[config.mk]
export PLATFORM = asap7
export DESIGN_NAME = sha1_core
export DESIGN_NICKNAME = d
export VERILOG_FILES = /design/src/rtl/sha1_core.sv
export SDC_FILE = /design/constraint.sdc
export NUM_CORES = 2
export LEC_CHECK = 0
export BUFFER_PORTS_ARGS = -buffer_cell BUFx3_ASAP7_75t_R
export CAP_MARGIN = 20
export CORE_ASPECT_RATIO = 2
export CORE_MARGIN = 1
export CORE_UTILIZATION = 61
export CORNER = BC
export CTS_CLUSTER_DIAMETER = 8
export CTS_CLUSTER_SIZE = 28
export DETAILED_ROUTE_END_ITERATION = 6
export PLACE_DENSITY = 0.84
export RECOVER_POWER = 100
export SYNTH_ARGS = -nofsm -noshare
export SYNTH_HDL_FRONTEND = slang
export SYNTH_SLANG_ARGS = --single-unit
[constraint.sdc]
# times in ps, capacitances in fF
create_clock -name wb_clk_i -period 900 [get_ports wb_clk_i]
set_input_delay 90 -clock wb_clk_i [delete_from_list [all_inputs] [get_ports wb_clk_i]]
set_output_delay 90 -clock wb_clk_i [all_outputs]
set_load 10 [all_outputs]
[src/rtl/sha1_core.sv]
// sha1_core: one SHA-1 block compression, one round per clock.
// The macro SHA1_CHAIN_EN adds chain_i so multi-block messages can continue
// from the current H registers. Without it, every block starts from IV.
module sha1_core #(
    parameter logic [159:0] IV = 160'hC3D2E1F0_10325476_98BADCFE_EFCDAB89_67452301
) (
    input  logic         wb_clk_i,
    input  logic         reset,
    input  logic         start,
    input  logic         clear,
`ifdef SHA1_CHAIN_EN
    input  logic         chain_i,
`endif
    input  logic [511:0] message_i,
    output logic [159:0] digest_o,
    output logic         busy,
    output logic         done,
    output logic         panic,
    output logic [6:0]   loop_idx
);
    localparam logic [1:0] IDLE  = 2'd0;
    localparam logic [1:0] ROUND = 2'd1;
    localparam logic [1:0] FINAL = 2'd2;
    localparam logic [1:0] DONE  = 2'd3;

    logic [1:0]        state;
    logic [4:0][31:0]  h;       // h[0] = H0
    logic [15:0][31:0] w;       // w[0] = W[t] of the current round
    logic [31:0]       a, b, c, d, e;

    logic [31:0]       f, k, temp, w_new;
    logic [4:0][31:0]  h_sum, init;
    logic              accept, use_h;

`ifdef SHA1_CHAIN_EN
    // In IDLE the H registers already hold IV, so chain_i alone decides.
    assign use_h = chain_i;
`else
    assign use_h = 1'b0;
`endif

    // clear outranks start; start is only taken when no block is in flight
    assign accept = start && !clear && (state == IDLE || state == DONE);
    assign init   = use_h ? h : IV;

    // Round function, constant, schedule extension and final addition
    always_comb begin
        f = b ^ c ^ d;
        k = 32'hCA62C1D6;
        if (loop_idx < 7'd20) begin
            f = (b & c) | (~b & d);
            k = 32'h5A827999;
        end else if (loop_idx < 7'd40) begin
            k = 32'h6ED9EBA1;
        end else if (loop_idx < 7'd60) begin
            f = (b & c) | (b & d) | (c & d);
            k = 32'h8F1BBCDC;
        end
        temp  = {a[26:0], a[31:27]} + f + e + k + w[0];
        w_new = w[13] ^ w[8] ^ w[2] ^ w[0];
        w_new = {w_new[30:0], w_new[31]};
        h_sum[0] = h[0] + a;
        h_sum[1] = h[1] + b;
        h_sum[2] = h[2] + c;
        h_sum[3] = h[3] + d;
        h_sum[4] = h[4] + e;
    end

    // Control FSM, working variables, schedule window and hash state
    always_ff @(posedge wb_clk_i) begin
        if (reset) begin
            state    <= IDLE;
            h        <= IV;
            w        <= '0;
            {a, b, c, d, e} <= '0;
            digest_o <= '0;
            busy     <= 1'b0;
            done     <= 1'b0;
            panic    <= 1'b0;
            loop_idx <= '0;
        end else if (clear) begin
            state    <= IDLE;
            h        <= IV;
            busy     <= 1'b0;
            done     <= 1'b0;
            panic    <= 1'b0;
            loop_idx <= '0;
        end else begin
            if (start && busy)
                panic <= 1'b1;
            if (accept) begin
                state    <= ROUND;
                h        <= init;
                w        <= message_i;
                a        <= init[0];
                b        <= init[1];
                c        <= init[2];
                d        <= init[3];
                e        <= init[4];
                loop_idx <= '0;
                busy     <= 1'b1;
                done     <= 1'b0;
            end else begin
                case (state)
                    ROUND: begin
                        e <= d;
                        d <= c;
                        c <= {b[1:0], b[31:2]};
                        b <= a;
                        a <= temp;
                        w <= {w_new, w[15:1]};
                        if (loop_idx == 7'd79)
                            state <= FINAL;
                        else
                            loop_idx <= loop_idx + 7'd1;
                    end
                    FINAL: begin
                        h        <= h_sum;
                        digest_o <= h_sum;
                        busy     <= 1'b0;
                        done     <= 1'b1;
                        state    <= DONE;
                    end
                    default: ;
                endcase
            end
        end
    end
endmodule

[Word-level counts from Yosys, hierarchy flattened]
Index checks and enable logic that the tools add are counted.
Operators by class
  $add $sub $neg: 10
  $lt $le $gt $ge: 3
  equal/unequal tests: 6
  multiplexer cells: 23
  bitwise operators: 16
  reductions and logical operators: 17
Operators by type and width (count)
  512-bit 2-to-1 mux: 2
  32-bit 2-to-1 mux: 15
  32-bit adder: 9
  32-bit bitwise XOR: 5
  32-bit AND: 4
  32-bit bitwise OR: 3
  32-bit NOT: 1
  31-bit 2-to-1 mux: 1
  7-bit by 6-bit less-than comparator with 1-bit output (second input constant): 2
  2-bit AND reduction: 4
  7-bit by 1-bit adder with 7-bit output (second input constant): 1
  7-bit == test (second input constant): 1
  7-bit by 5-bit less-than comparator with 1-bit output (second input constant): 1
  2-bit nonzero test: 3
  2-bit == test (second input constant): 2
  2-bit one-hot mux with 2 select lines: 1
  1-bit logical AND: 3
  1-bit 2-to-1 mux: 3
  3-bit inequality test (second input constant): 1
  1-bit NOT: 3
  3-bit AND reduction: 1
  3-bit nonzero test: 1
  3-bit OR reduction: 1
  2-bit by 1-bit == test with 1-bit output (second input constant): 1
  other kinds (6): 6
Word-level totals
  flip-flop bits (word level): 1004
  input bits: 516
  output and inout bits: 170
  word-level logic and storage cells: 108

[Longest topological paths before layout]
  depth in word-level cells: 12
  mapped depth: 24
  gate-level depth less buffers: 21

[Worst setup path after synthesis]
OpenSTA, ideal clock, no wires.
  kind: register -> register
  from: register loop_idx[6]
  to: register a[31]
  setup time: 15.0 ps
  arrival time: 558.1 ps
  data required time: 885.0 ps
  path slack: 326.8 ps
  cell stages (with the launch flop): 23
  buffers on the path: 3
  clock period less this slack: 573.2 ps
  path through: DFFHQNx1 > BUFx2 > INVx1 > AO21x1 > BUFx2 > BUFx2 > AND3x1 > AOI21x1 > AO21x1 > FAx1 > FAx1 > FAx1 > MAJx2 > MAJx2 > NOR2x1 > AOI21x1 > OA211x2 > OA211x2 > OA21x2 > OA21x2 > XNOR2x2 > AO22x1 > AND2x2
On the way
  cells in the longest elaborated chain, start to end: 10
  elaborated cells between the ends (all ways): 15
  those cells by class: add/sub (4); order compare (3); mux (8)
RTL lines
  start: declaration: RTL line 19  | output logic [6:0] loop_idx
  start signal: assignment: RTL line 115  | loop_idx <= loop_idx + 7'd1;
  7-bit by 6-bit less-than comparator with 1-bit output: RTL line 55  | end else if (loop_idx < 7'd60) begin
  32-bit 2-to-1 mux: RTL line 55
  32-bit 2-to-1 mux: RTL line 53  | end else if (loop_idx < 7'd40) begin
  32-bit 2-to-1 mux: RTL line 50  | if (loop_idx < 7'd20) begin
  32-bit adder (2 in series): RTL line 59  | temp = {a[26:0], a[31:27]} + f + e + k + w[0];
  32-bit adder (*) (2 in series): RTL line 59
  32-bit 2-to-1 mux (*): RTL line 104  | case (state)
  32-bit 2-to-1 mux (*): RTL line 91  | if (accept) begin
  end signal: assignment: RTL line 95  | a <= init[0];
  end signal: assignment: RTL line 110  | a <= temp;
  end: declaration: RTL line 29  | logic [31:0] a, b, c, d, e;
Every way passes the cells marked *; elsewhere a longest branch is shown, timed or not. The select of a mux whose other input is x is not followed.
A chain may end at the register's enable or synchronous reset.

[Worst setup path in the final report]
  from: register state[1]
  to: register w[357] in the netlist's numbering
On the way
  cells in the longest elaborated chain, start to end: 5
  elaborated cells between the ends (all ways): 8
  those cells by class: eq/ne (2); mux (1); reduce/logical (5)
RTL lines
  start: declaration: RTL line 26  | logic [1:0] state;
  start signal: assignment: RTL line 72  | state <= IDLE;
  start signal: assignment: RTL line 82  | state <= IDLE;
  start signal: assignment: RTL line 92  | state <= ROUND;
  2-bit == test or 2-bit zero test (tied branches): RTL line 43  | assign accept = start && !clear && (state == IDLE || state == DONE);
  1-bit logical OR: RTL line 43
  1-bit logical AND: RTL line 43
  2-bit nonzero test (no source line)
  2-bit AND reduction (no source line)
  end signal: assignment: RTL line 94  | w <= message_i;
  end signal: assignment: RTL line 111  | w <= {w_new, w[15:1]};
  end: declaration: RTL line 28  | logic [15:0][31:0] w;
Several ways; a longest one is shown, not always the timed one.

==> PnR_summary.wiki <==
{| class="wikitable"
! Metric !! Value
|-
| Number of global-route vias before repair || 59,400
|-
| Share of the clock period used by the worst path after layout || 88.3%
|-
| Worst setup startpoint || state[1]
|-
| Multi-input logic area || 510 sq um
|-
| Worst max-slew margin expressed relative to the limit || -66.3%
|-
| Final Hold Violating Endpoints || 0
|-
| Endpoint kind of the worst setup timing path || flip-flop
|-
| Worst path required time || 969 ps
|-
| Violated checks || capacitance limit, slew limit
|-
| R2R Path End || w[357]
|-
| Detailed Place HPWL || 19,400 microns
|-
| Number of buffer cells added on primary ports || 685
|-
| # hold bufs at CTS || 0
|-
| Critical Path Source Type || flip-flop
|-
| Area of the die || 1620 sq um
|-
| P&R area growth vs syn || 7.09%
|-
| Post-cts gate resize count || 0
|-
| Total number of vias || 65,200
|-
| Total iterations of the first detailed-routing run || 5
|-
| Fraction of power spent switching nets || 27.2%
|-
| Internal reg-to-reg setup slack || 106 ps
|-
| Outcome || finished with violations
|-
| Fraction of layout cells with a size suffix above 1 || 41.8%
|-
| Total inserted antenna cells || 0
|-
| Arrival time at the worst endpoint || 864 ps
|-
| Vias per Instance || 8.16
|-
| Reg2reg start || state[1]
|-
| Worst Min Path Start || message_i[200]
|-
| CTS H-Tree Depth || 2
|-
| Count of pins over their slew limit || 471
|-
| Die boundary width || 29.0 microns
|-
| Peak supply drop || 4.58 mV
|-
| Total routed wirelength || 25,100 microns
|-
| Final setup skew || 10.0 ps
|-
| Placed Instances || 7,917
|-
| M3 layer wire length in the routed design || 13,800 microns
|-
| Hold Path Depth || 3
|-
| Nets || 8,117
|-
| Crit path buffers/inverters || 2
|-
| CTS Sinks || 1,004
|-
| Global placement routability congestion || 0.665
|-
| Most instantiated flip-flop cell in the synthesis netlist || DFFHQNx1_ASAP7_75t_R
|-
| Top fanout value on the critical path || 104
|-
| Average routed wire per standard cell || 3.14 microns
|-
| CP max stage cell || NAND2x1_ASAP7_75t_R
|-
| Power density relative to cell area || 4410 nW/um^2
|-
| Post-synthesis register bit count || 1,004
|-
| Area of the core || 1440 sq um
|-
| Cell type group with the largest total delay on the critical path || simple AND/OR/NAND/NOR gates
|-
| Number of buffers on the longest clock path || 3
|-
| Effective utilization at floorplan || 61.3%
|-
| MaxCap Viol Count || 3
|-
| Hold worst-path end || w[200]
|-
| Maximum number of pins on one net before global-route repair || 269
|-
| Fill cell instance count of the final layout || 7,436
|-
| Top-Level Pins || 686
|-
| Number of standard cells after synthesis || 7,233
|-
| Sw Pwr || 1140 uW
|-
| Number of distinct library cell variants in the gate-level netlist after synthesis || 45
|-
| Yosys Warn Count || 1
|-
| Cell area after technology mapping || 886 sq um
|-
| Die Height || 55.9 microns
|-
| Setup TNS || 0 ps
|-
| FF/Latch Area || 293 sq um
|-
| CTS tree || done
|-
| Detailed-routing wirelength on M2 || 6530 microns
|-
| M4 wire length || 2840 microns
|-
| Slowest cell delay on critical path || 143 ps
|-
| Achievable Freq || 1260 MHz
|-
| Post-Syn Nets || 7,879
|-
| Global-route wire length before repair || 35,800 microns
|-
| Comb pwr share || 23.8%
|-
| Num CTS Buffers || 45
|-
| Cell-by-cell trace of the critical path || INVx1 > NAND2x1 > AND3x1 > NAND2x2 > BUFx2 > OA211x2 > AO21x1 > AND2x2
|-
| Reg power frac || 43.7%
|-
| Antenna violation net count after detailed routing || 0
|-
| Sequential-to-total area share from yosys stat || 33.0%
|-
| Slew at the pin closest to its max-slew limit || 532 ps
|-
| Leakage power total || 0.690 uW
|-
| Average footprint of a synthesized cell || 0.123 sq um
|-
| Register-to-Register Path Depth || 8
|-
| Internal power || 3050 uW
|-
| Post-Layout Cell Count || 7,987
|-
| GR Util All Layers || 17.9%
|-
| Unrepaired setup endpoints after global routing || no
|-
| Proportion of register bits with asynchronous set or reset after synthesis || 0%
|-
| CTS clk-pin slew, worst paths || 30 ps
|-
| Period minus WS final || 794 ps
|-
| Worst skew pair latency || 77 ps
|-
| Std-Cell Rows || 199
|-
| GRT overflow || 0
|-
| Initial drt markers || 2,002
|-
| Final-report setup violation count || 0
|-
| Critical path type || reg -> reg
|-
| Remaining DRCs || 0
|-
| Clock tree root buffer cell || BUFx16f_ASAP7_75t_R
|-
| Post CTS Setup Buffer Count || 0
|-
| Clock power frac || 32.5%
|-
| Worst min path class || in -> reg
|}
-- worst register-to-register path: stages, from the launching register on --
cell	delay, ps
DFFHQNx1_ASAP7_75t_R	54
INVx1_ASAP7_75t_R	64
NAND2x1_ASAP7_75t_R	148
AND3x1_ASAP7_75t_R	102
NAND2x2_ASAP7_75t_R	137
BUFx2_ASAP7_75t_R	100
OA211x2_ASAP7_75t_R	153
AO21x1_ASAP7_75t_R	18
AND2x2_ASAP7_75t_R	15
-- how the worst max path moves through the flow --
stage             end  cells after the start
4_1_cts         a[31]                     17
2_1_floorplan   a[31]                     22
3_5_place_dp    a[31]                     17
5_1_grt        w[414]                      8
6_report       w[357]                      8
3_3_place_gp    a[31]                     17
-- cells by family (layout without fill, tap and decap cells) --
kind of cell	count (synthesis)	in the layout	synth area share, %
AOI/OAI and AO/OA	1978	1978	24.1
xor gates and xnor gates	484	484	8.76
adders and majority gates	297	297	5.47
buffers and inverters	1548	1804	9.48
DFF	1004	1004	33.0
and+or+nand+nor	1922	1922	19.1
-- sequential cells by signal, summed over array words and instances (netlist names) --
name and count:
w 512, digest_o 160, h 160, a 32, b 32, c 32, d 32, e 32
loop_idx 7, state 2, busy 1, done 1, panic 1
-- cell usage in the layout, fill, tap and decap left out, types with 6 or more instances in the layout --
cell,n
AND2x2_ASAP7_75t_R,491
AND3x1_ASAP7_75t_R,335
AND4x1_ASAP7_75t_R,12
AO211x2_ASAP7_75t_R,6
AO21x1_ASAP7_75t_R,545
AO221x1_ASAP7_75t_R,9
AO22x1_ASAP7_75t_R,10
AO32x1_ASAP7_75t_R,200
AOI211x1_ASAP7_75t_R,9
AOI21x1_ASAP7_75t_R,98
AOI221x1_ASAP7_75t_R,7
AOI22x1_ASAP7_75t_R,6
BUFx16f_ASAP7_75t_R,8
BUFx2_ASAP7_75t_R,191
BUFx24_ASAP7_75t_R,47
BUFx3_ASAP7_75t_R,530
BUFx6f_ASAP7_75t_R,14
DFFHQNx1_ASAP7_75t_R,1004
FAx1_ASAP7_75t_R,130
INVx1_ASAP7_75t_R,999
MAJx2_ASAP7_75t_R,167
NAND2x1_ASAP7_75t_R,731
NAND3x1_ASAP7_75t_R,6
NOR2x1_ASAP7_75t_R,59
OA211x2_ASAP7_75t_R,634
OA21x2_ASAP7_75t_R,382
OA22x2_ASAP7_75t_R,9
OA31x2_ASAP7_75t_R,7
OAI21x1_ASAP7_75t_R,40
OAI22x1_ASAP7_75t_R,6
OR2x2_ASAP7_75t_R,128
OR3x1_ASAP7_75t_R,124
OR4x1_ASAP7_75t_R,17
XNOR2x2_ASAP7_75t_R,267
XOR2x2_ASAP7_75t_R,214
-- cell type report --
type                    count  share of cell area (%)
clock buffers              53                    2.28
clock inverters            12                   0.269
inverters                1001                    4.62
multi-input cells        4681                    53.7
flip-flops and latches   1004                    30.8
well taps                 498                    1.53
repair buffers            738                    6.75
-- routing by layer --
layer | part of all wire, % | vias to the layer above | global-route usage, %
M1 | - | 24200 | -
M2 | 26 | 35300 | 31.9
M3 | 55 | 4990 | 41.5
M4 | 11 | 669 | 4.71
M5 | 7.3 | 16 | 8.15
M6 | 0.064 | 6 | 0.0499
M7 | 0.27 | - | 0.402
-- power by group through the flow --
stage / sequential (uW) / combinational [uW] / clock [uW]
after detailed placement: 1890 / 976 / 0
after CTS: 1830 / 981 / 1350
after global routing: 1830 / 1020 / 1400
final: 1830 / 999 / 1360
after floorplan: 1860 / 838 / 0
after global placement: 1890 / 968 / 0
-- metrics by stage --
step	worst slack (ps)	total power, uW	cell area [sq um]	hold slack (ps)	util, %
3_3_place_gp	216	2860	927	43.8	64.1
2_1_floorplan	327	2700	886	41.8	-
4_1_cts	215	4170	951	21.5	65.8
5_1_grt	108	4250	949	28.3	65.7
3_5_place_dp	208	2870	927	43.8	64.1
6_report	106	4190	949	29.7	65.7
-- cell usage after synthesis, types with 2 or more instances --
library cell / n / area share [%]
AOI211x1_ASAP7_75t_R: 9 / 0.18
BUFx3_ASAP7_75t_R: 5 / 0.049
NOR3x1_ASAP7_75t_R: 5 / 0.090
OA222x2_ASAP7_75t_R: 2 / 0.039
BUFx2_ASAP7_75t_R: 537 / 4.4
XNOR2x2_ASAP7_75t_R: 267 / 4.8
AND5x1_ASAP7_75t_R: 3 / 0.039
AO21x1_ASAP7_75t_R: 545 / 5.4
OAI22x1_ASAP7_75t_R: 6 / 0.099
AO31x2_ASAP7_75t_R: 5 / 0.13
XNOR2x1_ASAP7_75t_R: 3 / 0.059
OA22x2_ASAP7_75t_R: 9 / 0.15
OR3x1_ASAP7_75t_R: 125 / 1.2
AO22x1_ASAP7_75t_R: 10 / 0.15
OA21x2_ASAP7_75t_R: 382 / 4.4
AND4x1_ASAP7_75t_R: 12 / 0.14
AND3x1_ASAP7_75t_R: 336 / 3.3
DFFHQNx1_ASAP7_75t_R: 1004 / 33
OR5x1_ASAP7_75t_R: 4 / 0.053
OR2x4_ASAP7_75t_R: 3 / 0.039
OAI21x1_ASAP7_75t_R: 40 / 0.53
AOI221x1_ASAP7_75t_R: 7 / 0.16
AOI21x1_ASAP7_75t_R: 98 / 1.3
AO211x2_ASAP7_75t_R: 6 / 0.16
AOI22x1_ASAP7_75t_R: 6 / 0.099
OA211x2_ASAP7_75t_R: 634 / 8.3
NOR2x1_ASAP7_75t_R: 59 / 0.58
MAJx2_ASAP7_75t_R: 167 / 2.5
OA31x2_ASAP7_75t_R: 7 / 0.17
OR4x1_ASAP7_75t_R: 17 / 0.20
NAND2x1_ASAP7_75t_R: 732 / 7.2
OR2x2_ASAP7_75t_R: 128 / 1.3
AND2x2_ASAP7_75t_R: 492 / 4.9
FAx1_ASAP7_75t_R: 130 / 3.0
BUFx4f_ASAP7_75t_R: 2 / 0.026
XOR2x2_ASAP7_75t_R: 214 / 3.9
AO221x1_ASAP7_75t_R: 9 / 0.15
BUFx6f_ASAP7_75t_R: 2 / 0.033
INVx1_ASAP7_75t_R: 1001 / 4.9
NAND3x1_ASAP7_75t_R: 6 / 0.11
AO32x1_ASAP7_75t_R: 200 / 2.6
Power figures use the tool's default switching activity.
